**src/rtl/axi_lite_master_if.sv**
```systemverilog
// Command/response handshake plus AXI4-Lite master channels for axi_lite_master.
interface axi_lite_master_if #(
   parameter int ADDR_WIDTH = 32,
   parameter int DATA_WIDTH = 32
);
   localparam int STRB_WIDTH = DATA_WIDTH / 8;

   logic                  cmd_valid;
   logic                  cmd_ready;
   logic                  cmd_write;
   logic [ADDR_WIDTH-1:0] cmd_addr;
   logic [DATA_WIDTH-1:0] cmd_wdata;
   logic [STRB_WIDTH-1:0] cmd_wstrb;

   logic                  rsp_valid;
   logic                  rsp_ready;
   logic                  rsp_write;
   logic [DATA_WIDTH-1:0] rsp_rdata;
   logic [1:0]            rsp_resp;

   logic [ADDR_WIDTH-1:0] ARADDR;
   logic                  ARVALID;
   logic                  ARREADY;
   logic [DATA_WIDTH-1:0] RDATA;
   logic [1:0]            RRESP;
   logic                  RVALID;
   logic                  RREADY;
   logic [ADDR_WIDTH-1:0] AWADDR;
   logic                  AWVALID;
   logic                  AWREADY;
   logic [DATA_WIDTH-1:0] WDATA;
   logic [STRB_WIDTH-1:0] WSTRB;
   logic                  WVALID;
   logic                  WREADY;
   logic [1:0]            BRESP;
   logic                  BVALID;
   logic                  BREADY;

   modport master (
      input  cmd_valid, cmd_write, cmd_addr, cmd_wdata, cmd_wstrb, rsp_ready,
      output cmd_ready, rsp_valid, rsp_write, rsp_rdata, rsp_resp,
      output ARADDR, ARVALID, RREADY, AWADDR, AWVALID, WDATA, WSTRB, WVALID, BREADY,
      input  ARREADY, RDATA, RRESP, RVALID, AWREADY, WREADY, BRESP, BVALID
   );

   modport slave (
      output cmd_valid, cmd_write, cmd_addr, cmd_wdata, cmd_wstrb, rsp_ready,
      input  cmd_ready, rsp_valid, rsp_write, rsp_rdata, rsp_resp,
      input  ARADDR, ARVALID, RREADY, AWADDR, AWVALID, WDATA, WSTRB, WVALID, BREADY,
      output ARREADY, RDATA, RRESP, RVALID, AWREADY, WREADY, BRESP, BVALID
   );
endinterface

```
**src/rtl/axi_lite_master.sv**
```systemverilog
// Single-outstanding AXI4-Lite master: one command in, one AXI transaction out,
// one response back, with a sticky watchdog on slow slaves.
module axi_lite_master #(
   parameter int ADDR_WIDTH     = 32,
   parameter int DATA_WIDTH     = 32,
   parameter int TIMEOUT_CYCLES = 256
) (
   input  logic                ACLK,
   input  logic                ARESETN,
   axi_lite_master_if.master   bus,
   output logic                timeout_err
);
   localparam int CW = $clog2(TIMEOUT_CYCLES + 1);
   localparam logic [CW-1:0] WD_MAX = CW'(TIMEOUT_CYCLES);

   typedef enum logic [2:0] {IDLE, RD_ADDR, RD_DATA, WR_REQ, WR_RESP, RSP} state_t;

   state_t        state;
   logic [CW-1:0] wd_cnt;
   logic          aw_done;
   logic          w_done;

   assign bus.cmd_ready = (state == IDLE);

   // A channel counts as done if its handshake happened earlier or happens now.
   always_comb begin
      aw_done = !bus.AWVALID || bus.AWREADY;
      w_done  = !bus.WVALID  || bus.WREADY;
   end

   always_ff @(posedge ACLK or negedge ARESETN) begin
      if (!ARESETN) begin
         state         <= IDLE;
         wd_cnt        <= '0;
         timeout_err   <= 1'b0;
         bus.ARVALID   <= 1'b0;
         bus.AWVALID   <= 1'b0;
         bus.WVALID    <= 1'b0;
         bus.RREADY    <= 1'b0;
         bus.BREADY    <= 1'b0;
         bus.rsp_valid <= 1'b0;
         bus.ARADDR    <= '0;
         bus.AWADDR    <= '0;
         bus.WDATA     <= '0;
         bus.WSTRB     <= '0;
         bus.rsp_rdata <= '0;
         bus.rsp_resp  <= '0;
         bus.rsp_write <= 1'b0;
      end else begin
         // Watchdog covers only the AXI-facing states; RSP waits on our own client.
         if (state == IDLE) begin
            wd_cnt <= '0;
         end else if (state != RSP && wd_cnt != WD_MAX) begin
            wd_cnt <= wd_cnt + 1'b1;
            if (wd_cnt + 1'b1 == WD_MAX) timeout_err <= 1'b1;
         end

         case (state)
            IDLE: begin
               if (bus.cmd_valid) begin
                  bus.rsp_write <= bus.cmd_write;
                  if (bus.cmd_write) begin
                     bus.AWADDR  <= bus.cmd_addr;
                     bus.WDATA   <= bus.cmd_wdata;
                     bus.WSTRB   <= bus.cmd_wstrb;
                     bus.AWVALID <= 1'b1;
                     bus.WVALID  <= 1'b1;
                     state       <= WR_REQ;
                  end else begin
                     bus.ARADDR  <= bus.cmd_addr;
                     bus.ARVALID <= 1'b1;
                     state       <= RD_ADDR;
                  end
               end
            end
            RD_ADDR: begin
               if (bus.ARREADY) begin
                  bus.ARVALID <= 1'b0;
                  bus.RREADY  <= 1'b1;
                  state       <= RD_DATA;
               end
            end
            RD_DATA: begin
               if (bus.RVALID) begin
                  bus.rsp_rdata <= bus.RDATA;
                  bus.rsp_resp  <= bus.RRESP;
                  bus.RREADY    <= 1'b0;
                  bus.rsp_valid <= 1'b1;
                  state         <= RSP;
               end
            end
            WR_REQ: begin
               if (bus.AWVALID && bus.AWREADY) bus.AWVALID <= 1'b0;
               if (bus.WVALID && bus.WREADY)   bus.WVALID  <= 1'b0;
               if (aw_done && w_done) begin
                  bus.BREADY <= 1'b1;
                  state      <= WR_RESP;
               end
            end
            WR_RESP: begin
               if (bus.BVALID) begin
                  bus.rsp_resp  <= bus.BRESP;
                  bus.rsp_rdata <= '0;
                  bus.BREADY    <= 1'b0;
                  bus.rsp_valid <= 1'b1;
                  state         <= RSP;
               end
            end
            RSP: begin
               if (bus.rsp_ready) begin
                  bus.rsp_valid <= 1'b0;
                  state         <= IDLE;
               end
            end
            default: state <= IDLE;
         endcase
      end
   end
endmodule

```
**src/flat_wrapper.sv**
```systemverilog
// flat-port wrapper written by rule: the top's interface ports become plain ports
module axi_lite_master_flat 
#(
   parameter int ADDR_WIDTH     = 32,
   parameter int DATA_WIDTH     = 32,
   parameter int TIMEOUT_CYCLES = 256
)
  (ACLK, ARESETN, timeout_err, bus_cmd_valid, bus_cmd_write, bus_cmd_addr, bus_cmd_wdata, bus_cmd_wstrb, bus_rsp_ready, bus_cmd_ready, bus_rsp_valid, bus_rsp_write, bus_rsp_rdata, bus_rsp_resp, bus_ARADDR, bus_ARVALID, bus_RREADY, bus_AWADDR, bus_AWVALID, bus_WDATA, bus_WSTRB, bus_WVALID, bus_BREADY, bus_ARREADY, bus_RDATA, bus_RRESP, bus_RVALID, bus_AWREADY, bus_WREADY, bus_BRESP, bus_BVALID);
  axi_lite_master_if #(.ADDR_WIDTH(ADDR_WIDTH), .DATA_WIDTH(DATA_WIDTH)) bus_i ();
  input  logic ACLK;
  input  logic ARESETN;
  output logic timeout_err;
  input wire logic [$bits(bus_i.cmd_valid)-1:0] bus_cmd_valid;
  input wire logic [$bits(bus_i.cmd_write)-1:0] bus_cmd_write;
  input wire logic [$bits(bus_i.cmd_addr)-1:0] bus_cmd_addr;
  input wire logic [$bits(bus_i.cmd_wdata)-1:0] bus_cmd_wdata;
  input wire logic [$bits(bus_i.cmd_wstrb)-1:0] bus_cmd_wstrb;
  input wire logic [$bits(bus_i.rsp_ready)-1:0] bus_rsp_ready;
  output wire logic [$bits(bus_i.cmd_ready)-1:0] bus_cmd_ready;
  output wire logic [$bits(bus_i.rsp_valid)-1:0] bus_rsp_valid;
  output wire logic [$bits(bus_i.rsp_write)-1:0] bus_rsp_write;
  output wire logic [$bits(bus_i.rsp_rdata)-1:0] bus_rsp_rdata;
  output wire logic [$bits(bus_i.rsp_resp)-1:0] bus_rsp_resp;
  output wire logic [$bits(bus_i.ARADDR)-1:0] bus_ARADDR;
  output wire logic [$bits(bus_i.ARVALID)-1:0] bus_ARVALID;
  output wire logic [$bits(bus_i.RREADY)-1:0] bus_RREADY;
  output wire logic [$bits(bus_i.AWADDR)-1:0] bus_AWADDR;
  output wire logic [$bits(bus_i.AWVALID)-1:0] bus_AWVALID;
  output wire logic [$bits(bus_i.WDATA)-1:0] bus_WDATA;
  output wire logic [$bits(bus_i.WSTRB)-1:0] bus_WSTRB;
  output wire logic [$bits(bus_i.WVALID)-1:0] bus_WVALID;
  output wire logic [$bits(bus_i.BREADY)-1:0] bus_BREADY;
  input wire logic [$bits(bus_i.ARREADY)-1:0] bus_ARREADY;
  input wire logic [$bits(bus_i.RDATA)-1:0] bus_RDATA;
  input wire logic [$bits(bus_i.RRESP)-1:0] bus_RRESP;
  input wire logic [$bits(bus_i.RVALID)-1:0] bus_RVALID;
  input wire logic [$bits(bus_i.AWREADY)-1:0] bus_AWREADY;
  input wire logic [$bits(bus_i.WREADY)-1:0] bus_WREADY;
  input wire logic [$bits(bus_i.BRESP)-1:0] bus_BRESP;
  input wire logic [$bits(bus_i.BVALID)-1:0] bus_BVALID;
  assign bus_i.cmd_valid = bus_cmd_valid;
  assign bus_i.cmd_write = bus_cmd_write;
  assign bus_i.cmd_addr = bus_cmd_addr;
  assign bus_i.cmd_wdata = bus_cmd_wdata;
  assign bus_i.cmd_wstrb = bus_cmd_wstrb;
  assign bus_i.rsp_ready = bus_rsp_ready;
  assign bus_cmd_ready = bus_i.cmd_ready;
  assign bus_rsp_valid = bus_i.rsp_valid;
  assign bus_rsp_write = bus_i.rsp_write;
  assign bus_rsp_rdata = bus_i.rsp_rdata;
  assign bus_rsp_resp = bus_i.rsp_resp;
  assign bus_ARADDR = bus_i.ARADDR;
  assign bus_ARVALID = bus_i.ARVALID;
  assign bus_RREADY = bus_i.RREADY;
  assign bus_AWADDR = bus_i.AWADDR;
  assign bus_AWVALID = bus_i.AWVALID;
  assign bus_WDATA = bus_i.WDATA;
  assign bus_WSTRB = bus_i.WSTRB;
  assign bus_WVALID = bus_i.WVALID;
  assign bus_BREADY = bus_i.BREADY;
  assign bus_i.ARREADY = bus_ARREADY;
  assign bus_i.RDATA = bus_RDATA;
  assign bus_i.RRESP = bus_RRESP;
  assign bus_i.RVALID = bus_RVALID;
  assign bus_i.AWREADY = bus_AWREADY;
  assign bus_i.WREADY = bus_WREADY;
  assign bus_i.BRESP = bus_BRESP;
  assign bus_i.BVALID = bus_BVALID;
  axi_lite_master #(.ADDR_WIDTH(ADDR_WIDTH), .DATA_WIDTH(DATA_WIDTH), .TIMEOUT_CYCLES(TIMEOUT_CYCLES)) u_core (.ACLK(ACLK), .ARESETN(ARESETN), .bus(bus_i), .timeout_err(timeout_err));
endmodule
```
**config.mk**
```make
export PLATFORM = ihp-sg13g2
export DESIGN_NAME = axi_lite_master_flat
export DESIGN_NICKNAME = d
export VERILOG_FILES = /design/src/rtl/axi_lite_master_if.sv /design/src/rtl/axi_lite_master.sv /design/src/flat_wrapper.sv
export SDC_FILE = /design/constraint.sdc
export NUM_CORES = 1
export LEC_CHECK = 0
export BUFFER_PORTS_ARGS = -buffer_cell sg13g2_buf_4
export CAP_MARGIN = 40
export CELL_PAD_IN_SITES_DETAIL_PLACEMENT = 1
export CELL_PAD_IN_SITES_GLOBAL_PLACEMENT = 2
export CORE_AREA = 18 18 181 217
export DETAILED_ROUTE_END_ITERATION = 6
export DIE_AREA = 0 0 199 235
export GPL_TIMING_DRIVEN = 1
export PLACE_DENSITY_LB_ADDON = 0.15
export SYNTH_ARGS = -nofsm -noshare
export SYNTH_HDL_FRONTEND = slang
export SYNTH_SLANG_ARGS = --single-unit
```
**constraint.sdc**
```tcl
create_clock -name ACLK -period 3.15 [get_ports ACLK]
set_input_delay 0.315 -clock ACLK [delete_from_list [all_inputs] [get_ports ACLK]]
set_output_delay 0.315 -clock ACLK [all_outputs]
set_load 0.02 [all_outputs]
```
# Word level (Yosys, flattened, before mapping)
# Cells that the tools add are included.
# W data, S select, Z words.
[op_classes]
add_sub_neg = 1
eq_ne = 18
mux = 36
bitwise_logic = 2
reduce_logical = 28
[ops]
columns = ["operator", "count"]
rows = [
  ["$mux W32", 2],
  ["$pmux W32 S2", 1],
  ["$mux W3", 6],
  ["$mux W9", 2],
  ["$pmux W3 S6", 1],
  ["$reduce_and A3 Y1", 6],
  ["$reduce_and A4 Y1", 4],
  ["$mux W1", 14],
  ["$ne A2 B2 Y1 const B", 7],
  ["$reduce_bool A2 Y1", 6],
  ["$pmux W1 S2", 5],
  ["$add A9 B1 Y9 const B", 1],
  ["$eq A9 B9 Y1 const B", 1],
  ["$ne A9 B9 Y1 const B", 1],
  ["$eq A3 B2 Y1 const B", 2],
  ["$eq A3 B3 Y1 const B", 2],
  ["$mux W2", 3],
  ["$ne A2 B1 Y1 const B", 3],
  ["$reduce_and A6 Y1", 1],
  ["$logic_and A1 B1 Y1", 4],
  ["$pmux W2 S2", 1],
  ["$eq A3 B1 Y1 const B", 1],
  ["$logic_not A3 Y1", 1],
  ["$ne A3 B3 Y1 const B", 1],
  ["6 further kinds", 9],
]
[word_totals]
reg_bits = 154
input_bits = 114
out_inout_bits = 143
elab_cells = 101

# Depth between registers and ports, before layout
# Gate-level depths: netlist (run 1).
[depth]
word_depth = 5
ltp_mapped = 8

# Least setup slack after synthesis (run 1)
# OpenSTA, ideal clock, no wires.
[synth_timing]
kind = "register to register"
from = "register u_core.state[1]"
to = "register, netlist name u_core.bus.AWADDR[0]"
setup_ns = 0.119
arrival_time_ns = 0.895
t_required_ns = 3.031
slack_ns = 2.136
stages_incl_launch_ff = 8
path_buffers = 4
cell_sequence = "dfrbpq_1 > buf_4 > nor3_2 > buf_8 > nand3_1 > buf_4 > buf_8 > mux2_1"
[synth_via]
elab_chain_len = 2
[synth_rtl]
columns = ["item", "line", "text"]
rows = [
  ["start, declared", "axi_lite_master.sv:18", "state_t state;"],
  ["start signal, assigned", "axi_lite_master.sv:33", "state <= IDLE;"],
  ["start signal, assigned", "axi_lite_master.sv:68", "state <= WR_REQ;"],
  ["start signal, assigned", "axi_lite_master.sv:72", "state <= RD_ADDR;"],
  ["$logic_not A3 Y1", "n/a", ""],
  ["via bus_cmd_ready", "flat_wrapper.sv:19", "output wire logic [$bits(bus_i.cmd_ready)-1:0] bus_cmd_ready;"],
  ["$reduce_and A3 Y1 (no line)", "n/a", ""],
]
# The timed path passes the listed nets, and every way through them passes these cells.
# A chain may end at the register's enable or synchronous reset.

# Worst setup path in the final report (run 1)
[layout_timing]
from = "register u_core.state[1]"
to = "register, netlist name u_core.bus.WSTRB[1]"
[layout_via]
elab_chain_len = 2
[layout_rtl]
columns = ["item", "line", "text"]
rows = [
  ["$logic_not A3 Y1", "axi_lite_master.sv:58", "case (state)"],
  ["$reduce_and A3 Y1 (no line)", "n/a", ""],
]
# Every way passes these cells.

==> reports/summary.json, run 1 <==
{
  "pwr": {
    "total_leakage_power_nw": 1040,
    "post-layout-total-power_mw": 9.13,
    "power.internal_mw": 6.82,
    "power_frac_seq": 0.468,
    "power.density_mw_per_mm2": 542,
    "power.combinational.fraction": 0.293,
    "switching_part_of_the_total_power": 0.253,
    "clock_power_share": 0.239,
    "max-vdd-ir-drop_v": 0.00559,
    "total_switching_power_mw": 2.31
  },
  "clock_tree": {
    "cts-buffers-inserted": 49,
    "clock_tree_from_tritoncts": "built",
    "postCtsHoldBufs": 0,
    "ctsHtreeMaxLevel": 5,
    "post_cts_resize_count": 0,
    "setup_bufs_post_cts": 0,
    "root_buffer": "buf_8",
    "ctsLongestPathBuffers": 3,
    "insertion_delay_ps": 380,
    "cts_sinks": 154,
    "clock_pin_transition_on_the_worst_setup_and_hold_timing_paths_ps": 30
  },
  "routing": {
    "remaining_antenna_violation_count_after_routing": 0,
    "drt_pass1_iterations": 4,
    "vias": 4744,
    "initial_drt_markers": 143,
    "drc": 0,
    "vias_per_instance": 5.76,
    "wl_per_cell_um": 34.7,
    "routed_wl_um": 28600
  },
  "timing": {
    "finalSetupViolations": 0,
    "timing_max_transition_violations_final": 0,
    "rsz0062_at_grt": "false",
    "final_hold_vio_count": 0,
    "max_fanout_violation_count": 1,
    "setup_tns_ps": 0,
    "timing.max_slew.rel_slack": 0.854,
    "finalWorstPathRequiredPeriod_ps": 1730,
    "fin_crit_sh": 0.549,
    "timing.fmax_mhz": 578,
    "tightest_slew_ps": 365,
    "skew_ps": 10.4
  },
  "run_status": {
    "violations": "max-fanout violations",
    "outcome": "finished, violations left"
  },
  "logic_synthesis": {
    "netlist_top_cells_count": "dfrbpq_1 (154), mux2_1 (105), nand2_1 (74)",
    "netlist.area_leader.share": 0.649,
    "most_used_flip_flop_cell_after_synthesis": "dfrbpq_1",
    "synth_cell_types": 28,
    "yosysTopAreaCell": "dfrbpq_1",
    "netlist_area_mm2": 0.0116,
    "synth_most_common_cell": "dfrbpq_1",
    "yosysSeqAreaShare": 0.649,
    "synth-warning-count": 1,
    "synth_fp_nets": 600,
    "syn-instance-count": 486,
    "postSynthRegisterBits": 154,
    "netlist_top_cells_area": "dfrbpq_1 (65%), mux2_1 (16%), nand2_1 (4.6%)",
    "post_synth.cell_area_avg_um2": 23.9
  },
  "critical_path": {
    "slowest_delay_ps": 370,
    "worstRegToRegCells": 6,
    "worst_path_max_delay_cell": "nand3_1",
    "path_common_cell": "buf_1",
    "r2r_slack_ps": 1420,
    "cp_data_required_time_ps": 3410,
    "regToRegStartpoint": "u_core.state[1]",
    "worstReg2RegEnd": "u_core.bus.WSTRB[1]",
    "critical_path.max_fanout": 8,
    "worst-endpoint-arrival_ps": 1990,
    "critical_path.startpoint_type": "register",
    "path_cells": "nor3_2 > nand3_1 > buf_2 > buf_1 > buf_1 > mux2_1",
    "worstSetupEndpointType": "register",
    "crit_type": "register to register"
  },
  "grt": {
    "grt_pass1_wl_um": 42900,
    "gr-usage-metal4": 0,
    "initial_antenna_violation_count": 0,
    "gr-usage-metal3": 0.144,
    "pin_count_of_the_biggest_net_entering_global_routing": 17,
    "grtUsagemetal2": 0.190,
    "grt_util_all_layers": 0.0824,
    "globalRouteOverflowTotal": 0,
    "global_route.peak_usage_layer": "Metal2",
    "grt_pass1_vias": 5490
  },
  "min_path": {
    "whs_endpoint": "u_core.bus.AWVALID",
    "whs_path_depth": 2,
    "worst_min_path_class": "input port to register",
    "worst_min_path_start": "bus_AWREADY"
  },
  "flow_run": {
    "max_cap_violations": 0
  },
  "cells_and_area": {
    "final_cells": 824,
    "nFillCells": 1948,
    "diodes": 0,
    "nets": 934,
    "final_core_util": 0.526,
    "layout-drive-gt1-share": 0.374,
    "synth_to_final_area_change_pct": 44.8
  },
  "die": {
    "die-height_um": 235,
    "rows": 52,
    "ios": 257,
    "die_area_mm2": 0.0468,
    "core-area_mm2": 0.0320,
    "initial_core_util": 0.364,
    "die_width_um": 199,
    "floorplan.tapcells": 0
  },
  "placed_design": {
    "dp.final_hpwl_um": 23300,
    "dp_cells": 769,
    "port_buffers": 256,
    "gp_congestion": 0.580
  }
}
## layer usage
layer / part of all wire / up-vias / wire [um]
Metal2: 0.50 / 2239 / 14200
Metal1: - / 2482 / -
Metal3: 0.50 / 23 / 14300
Metal5: 0 / - / 0
Metal4: 0.0028 / 0 / 81
## through the flow
stage                     instance area, um2  worst slack, ps  hold slack, ps
final                                  16800             1420             106
after global routing                   16800             1200            58.8
after CTS                              16800             1360            89.0
after detailed placement               15300             1350             281
after global placement                 15300             1440             274
after floorplan                        11600             2140             318
## power by group through the flow
stage,Clock [mW],Combinational (mW),Sequential [mW]
floorplan,0,0.909,4.65
global placement,0,2.67,4.28
detailed placement,0,2.71,4.30
CTS,2.20,2.73,4.29
global route,2.30,2.88,4.36
finish,2.18,2.68,4.27
## logic make-up (layout without fill, tap and decap cells)
group	Yosys count	after routing	synth area share
flops	154	154	0.649
simple gates	119	119	0.0843
mux	105	105	0.164
compound gates	59	59	0.0488
buf+inv	42	380	0.0456
xor+xnor	7	7	0.00874
## worst max-delay path: cells and delay by family, from the launching register on
kind	cells	cell delay, ps
buffers and inverters	3	630
and+or+nand+nor	2	560
muxes	1	180
DFF	1	240
## layout by cell type, fill, tap and decap left out, drive strengths merged, types with 4 or more instances in the layout
cell type  count
nand2b         7
xor2           5
nand3          5
a21oi          7
dfrbpq       154
nand4          4
o21ai         43
nor2          10
buf          365
mux2         105
nand2         74
inv           15
nand3b         5
## worst max-delay path by stage
stage / startpoint / endpoint / slack, ps / cells after the start
finish: u_core.state[1] / u_core.bus.WSTRB[1] / 1420 / 6
CTS: u_core.state[1] / u_core.bus.WDATA[27] / 1360 / 6
floorplan: u_core.state[1] / u_core.bus.AWADDR[0] / 2140 / 7
global placement: u_core.state[1] / u_core.bus.WDATA[24] / 1440 / 6
detailed placement: u_core.state[1] / u_core.bus.WDATA[27] / 1350 / 6
global route: u_core.state[2] / u_core.bus.rsp_rdata[20] / 1200 / 10
## flip-flops by register name, summed over array words and instances, names as in the netlist, 2 cells and up
signal and cells:
u_core.wd_cnt 9, u_core.bus.WSTRB 4, u_core.bus.rsp_rdata 32, u_core.bus.ARADDR 32, u_core.bus.WDATA 32, u_core.bus.rsp_resp 2, u_core.state 3, u_core.bus.AWADDR 32
## layout make-up
class	count	area, um2	share of cell area
sequential	154	7540	0.448
timing repair buffer	316	4150	0.247
multi-input combinational	290	3550	0.211
clock buffer	49	1500	0.0893
inverter	9	49.0	0.00291
clock inverter	6	32.7	0.00194
No activity file was read; power rests on OpenSTA's default activity.
==> run 2: changes to the inputs <==
--- a/config.mk
+++ b/config.mk
@@ -9,9 +9,9 @@
 export CAP_MARGIN = 40
 export CELL_PAD_IN_SITES_DETAIL_PLACEMENT = 1
 export CELL_PAD_IN_SITES_GLOBAL_PLACEMENT = 2
-export CORE_AREA = 18 18 181 217
+export CORE_AREA = 18 18 196 235
 export DETAILED_ROUTE_END_ITERATION = 6
-export DIE_AREA = 0 0 199 235
+export DIE_AREA = 0 0 214 253
 export GPL_TIMING_DRIVEN = 1
 export PLACE_DENSITY_LB_ADDON = 0.15
 export SYNTH_ARGS = -nofsm -noshare
==> constraint.sdc (replaced) <==
create_clock -name ACLK -period 1.5 [get_ports ACLK]
set_input_delay 0.15 -clock ACLK [delete_from_list [all_inputs] [get_ports ACLK]]
set_output_delay 0.15 -clock ACLK [all_outputs]
set_load 0.02 [all_outputs]
==> run 2 against run 1 <==
Net effect:
- the run still ends with max-fanout violations unresolved
- total power grew 110%
- sequential power grew 110%
- sequential cell count unchanged
- via count grew 9.4%
- utilization is 3.7 points lower
- clock-buffer cell count unchanged
- design area is 11% higher
==> reports/summary.json, run 2 (same netlist as run 1, synthesis figures left out) <==
{
  "timing": {
    "timing.max_slew.rel_slack": 0.878,
    "tightest_slew_ps": 305,
    "timing.fmax_mhz": 766,
    "finalWorstPathRequiredPeriod_ps": 1300,
    "setup_tns_ps": 0,
    "skew_ps": 6.74,
    "rsz0062_at_grt": "false",
    "max_fanout_violation_count": 1,
    "setup_slack_ps": 195,
    "fin_crit_sh": 0.870,
    "timing_max_transition_violations_final": 0,
    "final_hold_vio_count": 0,
    "finalSetupViolations": 0
  },
  "placed_design": {
    "dp.final_hpwl_um": 24200,
    "port_buffers": 256,
    "gp_congestion": 0.582,
    "worst_setup_slack_after_placement_ps": 77.8
  },
  "critical_path": {
    "critical_path.max_fanout": 8,
    "crit_type": "register to register",
    "critical_path.startpoint_type": "register",
    "worstSetupEndpointType": "register",
    "slowest_delay_ps": 250,
    "worst_path_max_delay_cell": "dfrbpq_1",
    "cp_data_required_time_ps": 1750,
    "worst-endpoint-arrival_ps": 1550,
    "path_cells": "nor3_2 > nand3_1 > buf_1 > buf_1 > buf_1 > mux2_1",
    "path_common_cell": "buf_1"
  },
  "cells_and_area": {
    "final_cell_mix": "buf_4 (259), dfrbpq_1 (154), mux2_1 (105), dlygate4sd3_1 (104), nand2_1 (74)",
    "nets": 1054,
    "final_core_util": 0.489,
    "nFillCells": 2352,
    "diodes": 0,
    "layout-drive-gt1-share": 0.341,
    "layout.cells.most_common": "buf_4",
    "synth_to_final_area_change_pct": 60.9
  },
  "clock_tree": {
    "cts-buffers-inserted": 49,
    "insertion_delay_ps": 370,
    "root_buffer": "buf_8",
    "ctsLongestPathBuffers": 3,
    "clock_tree_from_tritoncts": "built",
    "clock_pin_transition_on_the_worst_setup_and_hold_timing_paths_ps": 30,
    "ctsHtreeMaxLevel": 5,
    "cts_sinks": 154
  },
  "routing": {
    "routed_wl_um": 31100,
    "drc": 0,
    "vias_per_instance": 5.50,
    "remaining_antenna_violation_count_after_routing": 0,
    "vias": 5190,
    "initial_drt_markers": 201,
    "wl_per_cell_um": 32.9,
    "drt_pass1_iterations": 4
  },
  "grt": {
    "gr-usage-metal4": 0.000797,
    "grtUsagemetal2": 0.182,
    "grt_util_all_layers": 0.0766,
    "global_route.peak_usage_layer": "Metal2",
    "grt_pass1_wl_um": 46500,
    "grt_pass1_vias": 5995,
    "initial_antenna_violation_count": 0,
    "gr-usage-metal3": 0.129,
    "globalRouteOverflowTotal": 0,
    "pin_count_of_the_biggest_net_entering_global_routing": 17
  },
  "die": {
    "floorplan.tapcells": 0,
    "rows": 57,
    "ios": 257,
    "die-height_um": 253,
    "die_width_um": 214,
    "core-area_mm2": 0.0383,
    "die_area_mm2": 0.0541,
    "initial_core_util": 0.304
  },
  "min_path": {
    "worst_min_path_class": "input port to register"
  },
  "pwr": {
    "total_leakage_power_nw": 1340,
    "power.density_mw_per_mm2": 1040,
    "max-vdd-ir-drop_v": 0.00837,
    "post-layout-total-power_mw": 19.5
  },
  "flow_run": {
    "max_cap_violations": 0
  },
  "run_status": {
    "violations": "max-fanout violations",
    "outcome": "finished, violations left"
  }
}
## run 2: layer usage
metal   routed length (um)  vias to the layer above  part of all wire
Metal5                   0                        -                 0
Metal1                   -                     2719                 -
Metal4                 146                        0            0.0047
Metal2               15900                     2443              0.51
Metal3               15000                       28              0.48
## run 2: path summary, 6_finish.rpt
| path | start | to | slack, ps | cells past startpoint |
|---|---|---|---|---|
| max in group asynchronous | ARESETN | u_core.bus.ARADDR[1] | 910 | 3 |
| hold / removal | bus_ARREADY | u_core.bus.RREADY | 20 | 3 |
| hold reg to reg | u_core.bus.rsp_rdata[21] | u_core.bus.rsp_rdata[21] | 290 | 2 |
| min in group asynchronous | ARESETN | u_core.wd_cnt[0] | 140 | 2 |
| setup / recovery | u_core.state[1] | u_core.bus.WDATA[17] | 200 | 6 |
| setup reg to reg | u_core.state[1] | u_core.bus.WDATA[17] | 200 | 6 |
## run 2: stage by stage
stage | cell area, um2 | hold WS, ps | std cells
4_1_cts | 18700 | 4.85 | 943
3_3_place_gp | 15500 | 276 | 783
2_1_floorplan | 11600 | 219 | 486
3_5_place_dp | 15500 | 283 | 784
6_report | 18700 | 21.9 | 944
5_1_grt | 18700 | 10.7 | 944
## run 2: worst max-delay path: cells and delay by family (launching register included)
family	cells	cell delay, ps
buf+inv	3	460
simple gates	2	300
flops	1	250
mux	1	180
## run 2: layout make-up
type                            instances  area [um2]  share of cell area
Timing Repair Buffer                  436        6020               0.322
Sequential cell                       154        7540               0.403
Multi-Input combinational cell        290        3560               0.190
Clock inverter                          6        32.7             0.00175
Inverter                                9        49.0             0.00262
Clock buffer                           49        1500              0.0804
## run 2: where the power goes
part / internal (mW) / total, mW / switching (mW)
Combinational: 3.18 / 5.90 / 2.72
Clock: 3.17 / 4.59 / 1.41
Sequential: 8.18 / 8.98 / 0.801
## run 2: repair_timing
action / in CTS / in global routing
setup endpoints to repair: 0 / 12
gates resized for setup: 0 / 1
hold buffers: 104 / 0
setup buffers: 0 / 1
hold endpoints to repair: 135 / 0
==> run 3: changes to the inputs <==
--- a/config.mk
+++ b/config.mk
@@ -8,10 +8,10 @@
 export BUFFER_PORTS_ARGS = -buffer_cell sg13g2_buf_4
 export CAP_MARGIN = 40
 export CELL_PAD_IN_SITES_DETAIL_PLACEMENT = 1
-export CELL_PAD_IN_SITES_GLOBAL_PLACEMENT = 2
-export CORE_AREA = 18 18 196 235
+export CELL_PAD_IN_SITES_GLOBAL_PLACEMENT = 1
+export CORE_AREA = 18 18 181 217
 export DETAILED_ROUTE_END_ITERATION = 6
-export DIE_AREA = 0 0 214 253
+export DIE_AREA = 0 0 199 235
 export GPL_TIMING_DRIVEN = 1
 export PLACE_DENSITY_LB_ADDON = 0.15
 export SYNTH_ARGS = -nofsm -noshare
==> run 3 against run 2 <==
Net effect:
- the flow still finishes with violations (max-fanout violations)
- largest cell class unchanged
- design area fell by 0.38%
- combinational power barely moved
- sequential share of layout area rose by 0.15 points
- critical endpoint is now bus_cmd_ready
- critical path depth fell by 3
- register-to-register slack got worse by 20 ps
- clock skew fell by 2.1 ps
- total power barely moved
==> reports/summary.json, run 3 (same netlist as run 1, synthesis figures left out) <==
{
  "timing": {
    "rsz0062_at_grt": "false",
    "max_fanout_violation_count": 1,
    "timing.max_slew.rel_slack": 0.856,
    "skew_ps": 4.62,
    "tightest_slew_ps": 362,
    "final_hold_vio_count": 0,
    "fin_crit_sh": 0.889,
    "timing.fmax_mhz": 750,
    "finalWorstPathRequiredPeriod_ps": 1330,
    "finalSetupViolations": 0,
    "timing_max_transition_violations_final": 0,
    "timing.hold.ws_ps": 20.5,
    "setup_tns_ps": 0
  },
  "critical_path": {
    "worst-endpoint-arrival_ps": 1180,
    "crit_type": "register to output pin",
    "worstRegToRegCells": 6,
    "worstSetupEndpointType": "output pin",
    "critical_path.max_fanout": 8,
    "cp_data_required_time_ps": 1350,
    "critical_path.startpoint_type": "register"
  },
  "cells_and_area": {
    "nets": 1051,
    "nFillCells": 1864,
    "layout-drive-gt1-share": 0.333,
    "final_cell_mix": "buf_4 (257), dfrbpq_1 (154), mux2_1 (105), dlygate4sd3_1 (102), nand2_1 (74)",
    "synth_to_final_area_change_pct": 60.3,
    "layout.cells.most_common": "buf_4",
    "diodes": 0
  },
  "grt": {
    "grt_pass1_vias": 5922,
    "initial_antenna_violation_count": 0,
    "globalRouteOverflowTotal": 0,
    "pin_count_of_the_biggest_net_entering_global_routing": 17,
    "grt_util_all_layers": 0.0903,
    "grt_pass1_wl_um": 47200
  },
  "routing": {
    "wl_per_cell_um": 33.3,
    "initial_drt_markers": 270,
    "routed-wl-metal3_um": 14700,
    "routed_wl_um": 31300,
    "uppermost_layer_routed": "Metal4",
    "route.metal4.wl_um": 48,
    "remaining_antenna_violation_count_after_routing": 0,
    "vias_per_instance": 5.46,
    "vias": 5135,
    "wl_metal2_um": 16500,
    "drc": 0,
    "drt_pass1_iterations": 4
  },
  "die": {
    "die_width_um": 199,
    "floorplan.tapcells": 0,
    "initial_core_util": 0.364,
    "die_area_mm2": 0.0468,
    "core-area_mm2": 0.0320,
    "rows": 52,
    "die-height_um": 235,
    "ios": 257
  },
  "pwr": {
    "power.density_mw_per_mm2": 1040,
    "total_leakage_power_nw": 949,
    "max-vdd-ir-drop_v": 0.0178
  },
  "placed_design": {
    "gp_congestion": 0.586,
    "dp.final_hpwl_um": 23800,
    "port_buffers": 256
  },
  "clock_tree": {
    "root_buffer": "buf_8",
    "ctsHtreeMaxLevel": 5,
    "clock_tree_from_tritoncts": "built",
    "cts-buffers-inserted": 49,
    "cts_sinks": 154,
    "insertion_delay_ps": 370,
    "clock_pin_transition_on_the_worst_setup_and_hold_timing_paths_ps": 30,
    "post_cts_resize_count": 0,
    "ctsLongestPathBuffers": 3,
    "setup_bufs_post_cts": 0
  },
  "min_path": {
    "whs_path_depth": 3,
    "worst_min_path_class": "input port to register"
  },
  "flow_run": {
    "max_cap_violations": 0
  },
  "run_status": {
    "outcome": "finished, violations left",
    "violations": "max-fanout violations"
  }
}
[run 3: final cells by class]
type                    instances  area [um2]  area share
clock buffers                  49        1500      0.0807
clock inverters                 6        32.7     0.00175
inverters                       9        49.0     0.00263
multi-input cells             290        3550       0.191
flip-flops and latches        154        7540       0.405
repair buffers                433        5960       0.320
[run 3: critical path, cell delays in order (launching register included)]
cell and delay (ps):
dfrbpq_1 240, nor3_2 190, buf_1 230, buf_4 160
[run 3: report_power, final]
| part | switching [mW] | total, mW | internal, mW |
|---|---|---|---|
| sequential | 0.805 | 8.98 | 8.18 |
| clock | 1.39 | 4.56 | 3.17 |
| combinational | 2.77 | 5.93 | 3.16 |
[run 3: per-layer routing]
layer,vias up,GRT usage
Metal5,-,0
Metal1,2719,-
Metal4,0,0
Metal2,2401,0.218
Metal3,15,0.150
[run 3: path summary, 6_finish.rpt]
| check | slack (ps) | to | startpoint |
|---|---|---|---|
| setup / recovery | 170 | bus_cmd_ready | u_core.state[1] |
| hold / removal | 20 | u_core.state[1] | bus_cmd_write |
| setup reg to reg | 180 | u_core.bus.rsp_rdata[13] | u_core.state[2] |
| hold reg to reg | 280 | u_core.bus.rsp_rdata[1] | u_core.bus.rsp_rdata[1] |
| max in group asynchronous | 960 | u_core.bus.AWADDR[31] | ARESETN |
| min in group asynchronous | 130 | u_core.bus.AWADDR[16] | ARESETN |
[run 3: what timing repair did]
action,4_1_cts,5_1_grt
hold buffers,102,0
endpoints found under the setup margin,0,0
hold endpoints to repair,134,0
[run 3: through the flow]
stage	power [mW]	instances	instance area, um2	worst slack (ps)	util
4_1_cts	19.6	941	18600	139	0.583
6_report	19.5	941	18600	166	0.583
3_3_place_gp	14.7	784	15400	193	0.483
2_1_floorplan	11.7	486	11600	486	-
3_5_place_dp	14.8	784	15400	176	0.483
5_1_grt	20.3	941	18600	60.6	0.583
